==> src/rtl/irq_pending_ctrl_if.sv <==
// Handshake bundle between the interrupt pending controller and its consumer.
interface irq_pending_ctrl_if #(
   parameter int unsigned NUM_SRC = 4,
   parameter int unsigned ID_W    = 2,
   parameter int unsigned MISS_W  = 8
);
   logic                enable;
   logic [NUM_SRC-1:0]  irq_src;
   logic [NUM_SRC-1:0]  irq_mask;
   logic                ack;
   logic                clear_miss;
   logic                irq_out;
   logic [ID_W-1:0]     irq_id;
   logic [NUM_SRC-1:0]  pending;
   logic [MISS_W-1:0]   miss_cnt;

   // Consumer / system side: drives sources and ack, observes the request.
   modport master (
      output enable, irq_src, irq_mask, ack, clear_miss,
      input  irq_out, irq_id, pending, miss_cnt
   );

   // Controller side.
   modport slave (
      input  enable, irq_src, irq_mask, ack, clear_miss,
      output irq_out, irq_id, pending, miss_cnt
   );
endinterface

==> src/rtl/irq_pending_ctrl.sv <==
// Captures interrupt pulses as pending bits and presents one prioritised irq at a time.
module irq_pending_ctrl #(
   parameter int unsigned NUM_SRC     = 4,
   parameter int unsigned ID_W        = 2,
   parameter int unsigned HOLDOFF_CYC = 2,
   parameter int unsigned MISS_W      = 8
) (
   input  logic               clk,
   input  logic               rst_n,
   irq_pending_ctrl_if.slave  bus
);

   localparam int unsigned HO_W  = (HOLDOFF_CYC > 1) ? $clog2(HOLDOFF_CYC) : 1;
   localparam int unsigned SUM_W = MISS_W + 5;
   localparam logic [MISS_W-1:0] MISS_MAX = '1;
   localparam logic [HO_W-1:0]   HO_LOAD  = HO_W'((HOLDOFF_CYC == 0) ? 0 : HOLDOFF_CYC - 1);

   typedef enum logic [1:0] {
      S_IDLE    = 2'd0,
      S_ASSERT  = 2'd1,
      S_HOLDOFF = 2'd2
   } state_t;

   state_t               r_state;
   state_t               w_state_nxt;
   logic [NUM_SRC-1:0]   r_src_q;
   logic                 r_armed;
   logic [NUM_SRC-1:0]   r_pending;
   logic                 r_irq_out;
   logic [ID_W-1:0]      r_irq_id;
   logic [HO_W-1:0]      r_hold_cnt;
   logic [MISS_W-1:0]    r_miss_cnt;

   logic [NUM_SRC-1:0]   w_edge;
   logic [NUM_SRC-1:0]   w_clr;
   logic [NUM_SRC-1:0]   w_miss;
   logic [NUM_SRC-1:0]   w_pending_nxt;
   logic [SUM_W-1:0]     w_miss_sum;
   logic [MISS_W-1:0]    w_miss_nxt;
   logic                 w_ack_acc;
   logic                 w_any_pend;
   logic [ID_W-1:0]      w_lowest_id;
   logic                 w_irq_out_nxt;
   logic [ID_W-1:0]      w_irq_id_nxt;
   logic [HO_W-1:0]      w_hold_nxt;

   // Rising-edge capture; the first clock after reset only samples the sources,
   // so a level already high at release is not mistaken for a new edge.
   assign w_edge     = bus.irq_src & ~r_src_q & bus.irq_mask
                     & {NUM_SRC{bus.enable & r_armed}};
   assign w_ack_acc  = bus.enable & bus.ack & (r_state == S_ASSERT);
   assign w_any_pend = |r_pending;

   // One-hot clear of the presented source on an accepted ack.
   always_comb begin
      w_clr = '0;
      if (w_ack_acc) begin
         w_clr[r_irq_id] = 1'b1;
      end
   end

   // Pending update: set beats clear; an edge on a still-pending bit is a miss.
   always_comb begin
      w_miss        = w_edge & r_pending & ~w_clr;
      w_pending_nxt = bus.enable ? ((r_pending & ~w_clr) | w_edge) : '0;
   end

   // Saturating miss counter; clear_miss wins over increments, counter holds when disabled.
   always_comb begin
      w_miss_sum = SUM_W'(r_miss_cnt);
      for (int i = 0; i < int'(NUM_SRC); i++) begin
         w_miss_sum = w_miss_sum + SUM_W'(w_miss[i]);
      end
      w_miss_nxt = r_miss_cnt;
      if (bus.enable) begin
         if (bus.clear_miss) begin
            w_miss_nxt = '0;
         end else if (w_miss_sum > SUM_W'(MISS_MAX)) begin
            w_miss_nxt = MISS_MAX;
         end else begin
            w_miss_nxt = MISS_W'(w_miss_sum);
         end
      end
   end

   // Lowest set pending index has highest priority.
   always_comb begin
      w_lowest_id = '0;
      for (int i = int'(NUM_SRC) - 1; i >= 0; i--) begin
         if (r_pending[i]) begin
            w_lowest_id = ID_W'(i);
         end
      end
   end

   // Source history, pending bits and miss counter.
   always_ff @(posedge clk or negedge rst_n) begin
      if (!rst_n) begin
         r_src_q    <= '0;
         r_armed    <= 1'b0;
         r_pending  <= '0;
         r_miss_cnt <= '0;
      end else begin
         r_src_q    <= bus.irq_src;
         r_armed    <= 1'b1;
         r_pending  <= w_pending_nxt;
         r_miss_cnt <= w_miss_nxt;
      end
   end

   // FSM state register.
   always_ff @(posedge clk or negedge rst_n) begin
      if (!rst_n) begin
         r_state <= S_IDLE;
      end else begin
         r_state <= w_state_nxt;
      end
   end

   // FSM next-state logic.
   always_comb begin
      w_state_nxt = r_state;
      if (!bus.enable) begin
         w_state_nxt = S_IDLE;
      end else begin
         case (r_state)
            S_IDLE: begin
               if (w_any_pend) begin
                  w_state_nxt = S_ASSERT;
               end
            end
            S_ASSERT: begin
               if (bus.ack) begin
                  w_state_nxt = (HOLDOFF_CYC == 0) ? S_IDLE : S_HOLDOFF;
               end
            end
            S_HOLDOFF: begin
               if (r_hold_cnt == '0) begin
                  w_state_nxt = S_IDLE;
               end
            end
            default: w_state_nxt = S_IDLE;
         endcase
      end
   end

   // FSM output logic: next values of the registered request, id and holdoff count.
   always_comb begin
      w_irq_out_nxt = r_irq_out;
      w_irq_id_nxt  = r_irq_id;
      w_hold_nxt    = r_hold_cnt;
      if (!bus.enable) begin
         w_irq_out_nxt = 1'b0;
         w_hold_nxt    = '0;
      end else begin
         case (r_state)
            S_IDLE: begin
               if (w_any_pend) begin
                  w_irq_out_nxt = 1'b1;
                  w_irq_id_nxt  = w_lowest_id;
               end
            end
            S_ASSERT: begin
               if (bus.ack) begin
                  w_irq_out_nxt = 1'b0;
                  w_hold_nxt    = HO_LOAD;
               end
            end
            S_HOLDOFF: begin
               w_irq_out_nxt = 1'b0;
               if (r_hold_cnt != '0) begin
                  w_hold_nxt = r_hold_cnt - HO_W'(1);
               end
            end
            default: w_irq_out_nxt = 1'b0;
         endcase
      end
   end

   // Registered request outputs and holdoff counter.
   always_ff @(posedge clk or negedge rst_n) begin
      if (!rst_n) begin
         r_irq_out  <= 1'b0;
         r_irq_id   <= '0;
         r_hold_cnt <= '0;
      end else begin
         r_irq_out  <= w_irq_out_nxt;
         r_irq_id   <= w_irq_id_nxt;
         r_hold_cnt <= w_hold_nxt;
      end
   end

   assign bus.irq_out  = r_irq_out;
   assign bus.irq_id   = r_irq_id;
   assign bus.pending  = r_pending;
   assign bus.miss_cnt = r_miss_cnt;

endmodule

==> src/flat_wrapper.sv <==
// flat-port wrapper written by rule: the top's interface ports become plain ports
module irq_pending_ctrl_flat 
#(
   parameter int unsigned NUM_SRC     = 4,
   parameter int unsigned ID_W        = 2,
   parameter int unsigned HOLDOFF_CYC = 2,
   parameter int unsigned MISS_W      = 8
)
  (clk, rst_n, bus_enable, bus_irq_src, bus_irq_mask, bus_ack, bus_clear_miss, bus_irq_out, bus_irq_id, bus_pending, bus_miss_cnt);
  irq_pending_ctrl_if #(.NUM_SRC(NUM_SRC), .ID_W(ID_W), .MISS_W(MISS_W)) bus_i ();
  input  logic clk;
  input  logic rst_n;
  input wire logic [$bits(bus_i.enable)-1:0] bus_enable;
  input wire logic [$bits(bus_i.irq_src)-1:0] bus_irq_src;
  input wire logic [$bits(bus_i.irq_mask)-1:0] bus_irq_mask;
  input wire logic [$bits(bus_i.ack)-1:0] bus_ack;
  input wire logic [$bits(bus_i.clear_miss)-1:0] bus_clear_miss;
  output wire logic [$bits(bus_i.irq_out)-1:0] bus_irq_out;
  output wire logic [$bits(bus_i.irq_id)-1:0] bus_irq_id;
  output wire logic [$bits(bus_i.pending)-1:0] bus_pending;
  output wire logic [$bits(bus_i.miss_cnt)-1:0] bus_miss_cnt;
  assign bus_i.enable = bus_enable;
  assign bus_i.irq_src = bus_irq_src;
  assign bus_i.irq_mask = bus_irq_mask;
  assign bus_i.ack = bus_ack;
  assign bus_i.clear_miss = bus_clear_miss;
  assign bus_irq_out = bus_i.irq_out;
  assign bus_irq_id = bus_i.irq_id;
  assign bus_pending = bus_i.pending;
  assign bus_miss_cnt = bus_i.miss_cnt;
  irq_pending_ctrl #(.NUM_SRC(NUM_SRC), .ID_W(ID_W), .HOLDOFF_CYC(HOLDOFF_CYC), .MISS_W(MISS_W)) u_core (.clk(clk), .rst_n(rst_n), .bus(bus_i));
endmodule
==> config.mk <==
export PLATFORM = ihp-sg13g2
export DESIGN_NAME = irq_pending_ctrl_flat
export DESIGN_NICKNAME = d
export VERILOG_FILES = /design/src/rtl/irq_pending_ctrl_if.sv /design/src/rtl/irq_pending_ctrl.sv /design/src/flat_wrapper.sv
export SDC_FILE = /design/constraint.sdc
export NUM_CORES = 1
export LEC_CHECK = 0
export BUFFER_PORTS_ARGS = -buffer_cell sg13g2_buf_2
export CORE_UTILIZATION = 52
export CTS_BUF_LIST = sg13g2_buf_2
export CTS_CLUSTER_SIZE = 5
export DETAILED_ROUTE_END_ITERATION = 16
export PLACE_DENSITY_LB_ADDON = 0.12
export SYNTH_ARGS = -nofsm -noshare
export SYNTH_HDL_FRONTEND = slang
export SYNTH_SLANG_ARGS = --single-unit
==> constraint.sdc <==
create_clock -name clk -period 1.6 [get_ports clk]
set_input_delay 0.48 -clock clk [delete_from_list [all_inputs] [get_ports clk]]
set_output_delay 0.48 -clock clk [all_outputs]
set_load 0.01 [all_outputs]
==> metrics, run 1 <==
CTS Buf Count=5; P per Cell Area=345 nW/µm²; failing checks=negative setup slack; setup slack, reg-to-reg=-170 ps; total global routing overflow=0; vias in the first global route=1587; Die X=105 µm; CTS clk-pin slew, worst paths=60 ps; number of max-cap violations=0; combinational family with the most area after synthesis=simple AND/OR/NAND/NOR gates; Worst Path Required=1660 ps; Comb pwr share=11.8%; Internal Power=0.939 mW; Tcrit/Tclk final=115%; first-pass GRT wire length=9.69 mm; Wirelength per Cell=22.6 µm; clock latency at the later pin of the worst-skew pair=200 ps; Avg Vias per Cell=6.25; 1st-pass router iterations=4; relative slew slack=90.9%; Leak Pwr=103 nW; max-fanout violation count=0; Sw Share=18.9%; Yosys top cell area share=44.8%; Mapped Nets=177; Final ANT Viol Nets=0; CP bufs+invs=5; clk_skew=2.75 ps; Min-Delay Path Class=flop to flop; share of cells above drive strength 1=25.0%; Starting Density=53.5%; crit-path most repeated cell=buf_2; routability cong.=0.487; Iter 0 DRT Violations=109; Tightest Pin Transition=228 ps; Synth top cells by count=dfrbpq_1, o21ai_1, a21oi_1, nor2_1, nor3_1; slowest cell on the critical path=nand4_1; Slew Viols, Final=0; complex-gate fraction of the synthesized area=17.7%; Mapped Area=2520 µm²; ranking of synthesized cells by area=dfrbpq_1, o21ai_1, a221oi_1, a21oi_1, nor3_1; Die Y=105 µm; IO Port Bufs=27; Ys Warns=1; DRC=0; tap cells=0; final hold slack=299 ps; synth-to-layout area growth=33.2%; unrepaired setup endpoints after global routing=true; Num Clock Sinks=23; crit path max fanout=5; critical path's top delay family=simple AND/OR/NAND/NOR gates; final WL=5.69 mm; initial antenna violation count=0; VDD IR max=3.13 mV; Worst setup SP type=primary input; XOR/XNOR Fraction of Synth Area=1.15%; hpwl dp=4.25 mm; Post-Layout Cell Count=252; Site Rows=18; Psw=0.219 mW; Seq/Total Area, Yosys=44.8%; Synth Instances=164; Flop pwr share=72.2%; area of the die=10900 µm²; Achievable Freq=542 MHz; post-placement cell count=229; Area after DPL=3030 µm²; commonest register cell after synthesis=dfrbpq_1; # setup viols final=8; Cell variety after synth=32; H-tree levels=2; design area=3350 µm²; CTS Hold Buffers Added=0; Core Area=4700 µm²; most common cell in the netlist=dfrbpq_1; CTS tree=built; run status=finished with violations; Tmin final=1840 ps; Mapped Avg Cell Area=15.3 µm²; Clock Path Buffers=2; Simple-Gate Fraction of Synth Area=31.5%; antenna cell count=0; Yosys reg bits=23; GRT Total Usage=7.94%; largest net degree at the start of global routing=9; Clock power frac=15.9%; # IOs=28; Hold Vio Cnt, Final=0; post-synth top area cell=dfrbpq_1; setup slack after layout=-244 ps; NumNets Final=266; Critical Path End Type=flop; root buf cell=buf_2; Critical Path, Cell by Cell=buf_16, nand4_1, nor2_2, buf_2, nand4_1, buf_1, nor3_2, nor3_2, a221oi_1, buf_2, buf_2, a21oi_2, a221oi_1; post-synthesis mux area share=0%; critical path class=primary input to flop; Critical Path AT=1900 ps; Via Count=1575; worst stage delay on the critical path=160 ps
==> layout make-up <==
cell class,count,area (µm²)
Clock inverter,1,5.44
Sequential cell,23,1130
Tie cell,1,7.26
Fill cell,233,1350
Timing Repair Buffer,85,777
Clock buffer,5,45.4
Multi-Input combinational cell,126,1330
Inverter,11,63.5
==> kinds of logic after synthesis <==
family	count (synthesis)
AND/OR/NAND/NOR	81
AO/OA/AOI/OAI	43
flip-flops	23
buffers and inverters	14
XOR/XNOR	2
other	1
==> path summary, 6_finish.rpt <==
check / end / startpoint / depth (start not counted)
worst min register to register: u_core.bus.pending[1] / u_core.r_src_q[1] / 1
worst max-delay path: u_core.bus.miss_cnt[6] / bus_enable / 13
min in group asynchronous: u_core.bus.pending[0] / rst_n / 1
worst max register to register: u_core.bus.miss_cnt[6] / u_core.r_armed / 12
max in group asynchronous: u_core.bus.miss_cnt[5] / rst_n / 2
worst min-delay path: u_core.bus.pending[1] / u_core.r_src_q[1] / 1
==> metal layers <==
metal / track usage (%) / up-vias / wire length, µm
Metal3: 11.6 / 61 / 2420
Metal5: 0 / - / 0
Metal1: - / 797 / -
Metal2: 21.3 / 717 / 3020
Metal4: 0.181 / 0 / 244
==> worst register-to-register path: stages, from the launching register on <==
cell      delay (ps)
dfrbpq_1         230
nand4_1          190
nor2_2           100
buf_2            100
nand4_1          160
buf_1            120
nor3_2           120
nor3_2            60
a221oi_1         150
buf_2            160
buf_2            100
a21oi_2           50
a221oi_1         100
==> sequential cells by signal (all words and copies together), names as in the netlist <==
name,count
u_core.bus.pending,4
u_core.r_armed,1
u_core.r_state,2
u_core.bus.irq_id,2
u_core.bus.miss_cnt,8
u_core.bus.irq_out,1
u_core.r_src_q,4
u_core.r_hold_cnt,1
==> cell usage in the layout (no fill, tap or decap), types with 2 or more instances in the layout <==
master / count
buf_4: 2
o21ai_1: 18
nor2_1: 12
buf_8: 3
a21oi_1: 7
and2_2: 2
xnor2_1: 2
nand4_1: 5
buf_1: 47
buf_2: 37
nand2b_1: 4
and2_1: 5
or2_1: 6
nor3_2: 5
inv_2: 2
nand2_1: 8
and3_1: 4
a22oi_1: 4
nand3_1: 10
inv_1: 10
nand3b_1: 2
a21oi_2: 5
dfrbpq_1: 23
nor4_2: 3
nor3_1: 8
a221oi_1: 8
==> power groups by stage <==
stage	clock, mW	sequential (mW)	combinational (mW)
floorplan	0	0.852	0.0522
global placement	0	0.847	0.119
detailed placement	0	0.849	0.124
CTS	0.189	0.835	0.133
global route	0.206	0.839	0.150
finish	0.184	0.836	0.137
==> per-stage QoR <==
step | power, mW | util [%] | setup TNS (ps) | setup WS (ps)
after floorplan | 0.904 | - | -283 | -64.7
after global placement | 0.967 | 64.5 | -1990 | -287
after detailed placement | 0.972 | 64.5 | -2600 | -344
after CTS | 1.16 | 71.3 | -716 | -107
after global routing | 1.19 | 71.3 | -2520 | -347
final | 1.16 | 71.3 | -1790 | -244
==> timing repair <==
item / in CTS / in global routing
pin swaps: 11 / 11
setup endpoints to repair: 8 / 9
gates resized for setup: 10 / 6
setup buffers: 23 / 2
(Power assumes the default switching activity.)
==> run 2: changes to the inputs <==
- CORE_UTILIZATION: 52 -> 55
- clock period: 1.6 -> 2.05 ns (I/O delays scaled with it)
==> metrics, run 2 (synthesis gave the netlist of run 1 again) <==
crit-path most repeated cell=buf_2; Hold Vio Cnt, Final=0 (unchanged); initial antenna violation count=0 (unchanged); most frequent cells in the layout=buf_2, dfrbpq_1, buf_1; DRC=0 (unchanged); synth-to-layout area growth=15.9%; worst stage delay on the critical path=160 ps (about the same); Critical Path AT=1960 ps (+60 ps); crit path max fanout=8 (+3); IO Port Bufs=27 (unchanged); CP bufs+invs=4 (-1); CP Launch Point=bus_enable; Tcrit/Tclk final=92.4%; NumNets Final=229 (-14%); Die Y=103 µm (-1.8%); share of cells above drive strength 1=20.9% (-4.1 points); Achievable Freq=528 MHz; Reg-to-Reg Start=u_core.r_state[0]; Iter 0 DRT Violations=148 (+36%); CTS clk-pin slew, worst paths=70 ps (about the same); setup slack, reg-to-reg=420 ps (+590 ps); CTS tree=built; vias in the first global route=1377 (-13%); 1st-pass router iterations=4 (unchanged); Worst Path Required=2120 ps (+460 ps); commonest non-fill, non-tap cell in the layout=buf_2; tap cells=0 (unchanged); CTS Buf Count=5 (unchanged); Site Rows=17 (-1); Num Clock Sinks=23 (unchanged); Wirelength per Cell=22.5 µm (-0.28%); Critical Path End Type=flop; Worst Reg-to-Reg Cells=10 (-2); Tmin final=1890 ps; total global routing overflow=0 (unchanged); area of the die=10500 µm² (-3.6%); # IOs=28 (unchanged); Worst setup SP type=primary input; antenna cell count=0 (unchanged); Multi-input gate area=1270 µm² (-4.5%); Leak Pwr=100 nW (-3.1%); unrepaired setup endpoints after global routing=false; slowest cell on the critical path=or2_1; max-fanout violation count=0 (unchanged); Avg Vias per Cell=6.40 (+2.3%); reg-to-reg critical path endpoint=u_core.bus.miss_cnt[5]; root buf cell=buf_2; Clock Path Buffers=2 (unchanged); Area after DPL=2860 µm² (-5.9%); fillers=224 (-3.9%); hpwl dp=3.83 mm (-9.8%); H-tree levels=2 (unchanged); clk_skew=3.19 ps (+0.443 ps); first-pass GRT wire length=8.26 mm (-15%); Tightest Pin Transition=259 ps (+30.6 ps); Post-Layout Cell Count=215 (-15%); VDD IR max=2.16 mV (-31%); CTS Hold Buffers Added=0 (unchanged); largest net degree at the start of global routing=9 (unchanged); Min-Delay Path Class=flop to flop; Slew Viols, Final=0 (unchanged); Starting Density=58.3% (+4.8 points); clock latency at the later pin of the worst-skew pair=200 ps (about the same); post-placement cell count=208 (-9.2%); Via Count=1375 (-13%); Post-Route Utilization=67.5% (-3.7 points); Register Area=1130 µm² (unchanged); max reg flops=8 (unchanged); critical path's top delay family=simple AND/OR/NAND/NOR gates; Critical Path, Cell by Cell=buf_2, buf_1, nand3_1, or2_1, and2_2, nor4_1, nor3_1, a221oi_1, buf_2, buf_2, a21oi_1, a221oi_1; GRT Total Usage=6.92% (-1.0 points); Worst Min Path Start=u_core.r_src_q[0]; P per Cell Area=303 nW/µm² (-12%); # setup viols final=0 (-8); run status=finished clean; Final ANT Viol Nets=0 (unchanged); final WL=4.84 mm (-15%); Core Area=4320 µm² (-8.2%); routability cong.=0.495 (+1.5%); critical path class=primary input to flop; number of max-cap violations=0 (unchanged); relative slew slack=89.7% (-1.2 points); design area=2920 µm² (-13%); Die X=103 µm (-1.8%); worst hold stages=1 (unchanged); endpoint of the worst hold path=u_core.bus.pending[0]
## run 2: cell count changes in the layout (fill, tap and decap cells not counted), sizes merged
| cell | delta |
|---|---|
| buf | -37 |
## run 2: how the worst max path moves through the flow
stage | endpoint | slack (ps) | cells after the start
global placement | u_core.bus.miss_cnt[1] | -10 | 10
global route | u_core.bus.miss_cnt[6] | 5 | 12
floorplan | u_core.bus.miss_cnt[0] | 240 | 10
CTS | u_core.bus.miss_cnt[6] | 60 | 11
detailed placement | u_core.bus.miss_cnt[6] | -140 | 11
finish | u_core.bus.miss_cnt[6] | 160 | 12
## run 2: repair_timing
item,4_1_cts,5_1_grt
gates resized for setup,0,0
setup buffers,0,1
endpoints found under the setup margin,0,7
## run 2: per-layer routing
| metal | up-vias | wire length (µm) | track usage [%] |
|---|---|---|---|
| Metal1 | 718 | - | - |
| Metal2 | 633 | 2470 | 16.9 |
| Metal3 | 24 | 2250 | 11.5 |
| Metal5 | - | 0 | 0 |
| Metal4 | 0 | 123 | 0 |
## run 2: where the power goes
group | switching [mW] | internal (mW)
clock network | 0.0936 | 0.0503
logic | 0.0509 | 0.0361
registers | 0.0187 | 0.635
## run 2: metrics by stage
step	TNS (ps)	hold WS, ps	setup WS [ps]	total power [mW]
finish	0	291	156	0.885
global placement	-12.2	262	-10.8	0.750
global route	0	322	5.05	0.916
floorplan	0	254	239	0.706
detailed placement	-816	271	-135	0.752
CTS	0	290	64.8	0.889
## run 2: cell type report
class | instances | share of cell area (%)
Clock buffer | 5 | 1.56
Clock inverter | 1 | 0.187
Inverter | 11 | 2.18
Multi-Input combinational cell | 126 | 43.4
Sequential cell | 23 | 38.6
Tie cell | 1 | 0.249
Timing Repair Buffer | 48 | 13.8
==> run 3: changes to the inputs <==
- clock period: 2.05 -> 1.9 ns (I/O delays scaled with it)
==> metrics, run 3 (synthesis gave the netlist of run 1 again) <==
Clock Path Buffers=2 (unchanged); final WL=5.44 mm (+12%); area of the die=10500 µm² (unchanged); Min-Delay Path Class=flop to flop; P per Cell Area=308 nW/µm² (+1.4%); relative slew slack=90.6% (+0.92 points); share of cells above drive strength 1=25.1% (+4.2 points); H-tree levels=2 (unchanged); IO Port Bufs=27 (unchanged); Site Rows=17 (unchanged); max reg flops=8 (unchanged); routability cong.=0.478 (-3.4%); Worst setup SP type=primary input; GR Util Metal4=0.0928% (+0.093 points); most frequent cells in the layout=buf_2, buf_1, dfrbpq_1; Hold Vio Cnt, Final=0 (unchanged); Leak Pwr=90.3 nW (-9.7%); final hold slack=299 ps (+7.97 ps); Achievable Freq=546 MHz; Critical Path, Cell by Cell=buf_16, nand4_1, nor2_2, buf_2, nand4_1, o21ai_1, nor3_2, a221oi_1, buf_2, nand2_2, a221oi_1; Core Area=4320 µm² (unchanged); clock latency at the later pin of the worst-skew pair=200 ps (about the same); Starting Density=58.3% (unchanged); synth-to-layout area growth=25.5%; Tmin final=1830 ps; max-fanout violation count=0 (unchanged); grt peak-use layer=Metal2; Worst Path Required=1960 ps (-160 ps); Post-Route Utilization=73.2% (+5.6 points); # setup viols final=0 (unchanged); DRC=0 (unchanged); slowest cell on the critical path=nand4_1; CTS tree=built; initial antenna violation count=0 (unchanged); CTS Buf Count=5 (unchanged); root buf cell=buf_2; total global routing overflow=0 (unchanged); Slew Viols, Final=0 (unchanged); Die Y=103 µm (unchanged); CTS clk-pin slew, worst paths=70 ps (about the same); design area=3160 µm² (+8.3%); unrepaired setup endpoints after global routing=true; vias in the first global route=1457 (+5.8%); GRT Total Usage=7.43% (+0.50 points); worst stage delay on the critical path=160 ps (about the same); Avg Vias per Cell=6.48 (+1.3%); Critical Path End Type=flop; number of max-cap violations=0 (unchanged); Final ANT Viol Nets=0 (unchanged); first-pass GRT wire length=8.73 mm (+5.8%); fillers=203 (-9.4%); commonest non-fill, non-tap cell in the layout=buf_2; Tcrit/Tclk final=96.3%; VDD IR max=2.19 mV (+1.2%); Wirelength per Cell=24.0 µm (+6.5%); antenna cell count=0 (unchanged); hpwl dp=4.16 mm (+8.7%); Metal3 GRT Util=11.6% (+0.068 points); critical path class=primary input to flop; Total Neg Setup Slack=0 ps (unchanged); largest net degree at the start of global routing=9 (unchanged); Tightest Pin Transition=236 ps (-23.0 ps); Iter 0 DRT Violations=71 (-52%); Num Clock Sinks=23 (unchanged); Via Count=1471 (+7.0%); Critical Path AT=1890 ps (-70 ps); Area after DPL=2930 µm² (+2.7%); tap cells=0 (unchanged); run status=finished clean; crit path max fanout=7 (-1); NumNets Final=241 (+5.2%); Metal2 Use GR=19.1% (+2.2 points); # IOs=28 (unchanged); Die X=103 µm (unchanged); clk_skew=6.66 ps (+3.47 ps); 1st-pass router iterations=4 (unchanged)
[run 3: metrics by stage]
stage,instances,total power [mW],setup WS [ps]
floorplan,164,0.761,134
global placement,218,0.810,-76.0
detailed placement,218,0.814,-147
CTS,224,0.962,77.8
global route,227,1.00,-29.0
finish,227,0.972,69.4
[run 3: layer usage]
layer,wire (µm),up-vias
Metal5,0,-
Metal4,237,0
Metal3,2380,55
Metal2,2830,672
Metal1,-,744
[run 3: worst max-delay path: cells and delay by family]
kind	cells	cell delay, ps
simple gates	5	570
compound gates	3	460
buf+inv	3	290
[run 3: layout make-up]
class	count	area, µm²	area share [%]
multi-input cells	126	1320	41.8
clock inverters	1	5.44	0.172
clock buffers	5	45.4	1.44
flip-flops and latches	23	1130	35.7
tie cells	1	7.26	0.230
inverters	11	63.5	2.01
repair buffers	60	590	18.7
[run 3: power breakdown]
part | total (mW) | switching [mW] | internal [mW]
Sequential | 0.708 | 0.0237 | 0.685
Clock | 0.157 | 0.103 | 0.0544
Combinational | 0.106 | 0.0589 | 0.0470
Total | 0.972 | 0.185 | 0.786
[run 3: path summary, 6_finish.rpt]
| check | from | endpoint | slack [ps] | cells after the start |
|---|---|---|---|---|
| worst max-delay path | bus_enable | u_core.bus.miss_cnt[0] | 70 | 11 |
| worst min-delay path | u_core.r_src_q[1] | u_core.bus.pending[1] | 300 | 1 |
| worst max register to register | u_core.r_armed | u_core.bus.miss_cnt[0] | 210 | 10 |
| worst min register to register | u_core.r_src_q[1] | u_core.bus.pending[1] | 300 | 1 |
| max in group asynchronous | rst_n | u_core.bus.miss_cnt[4] | 1010 | 2 |
| min in group asynchronous | rst_n | u_core.bus.pending[0] | 590 | 1 |
[run 3: repair_timing]
action,in CTS,in global routing
endpoints found under the setup margin,0,8
gates resized for setup,0,16
setup buffers,0,3
hold buffers,0,0
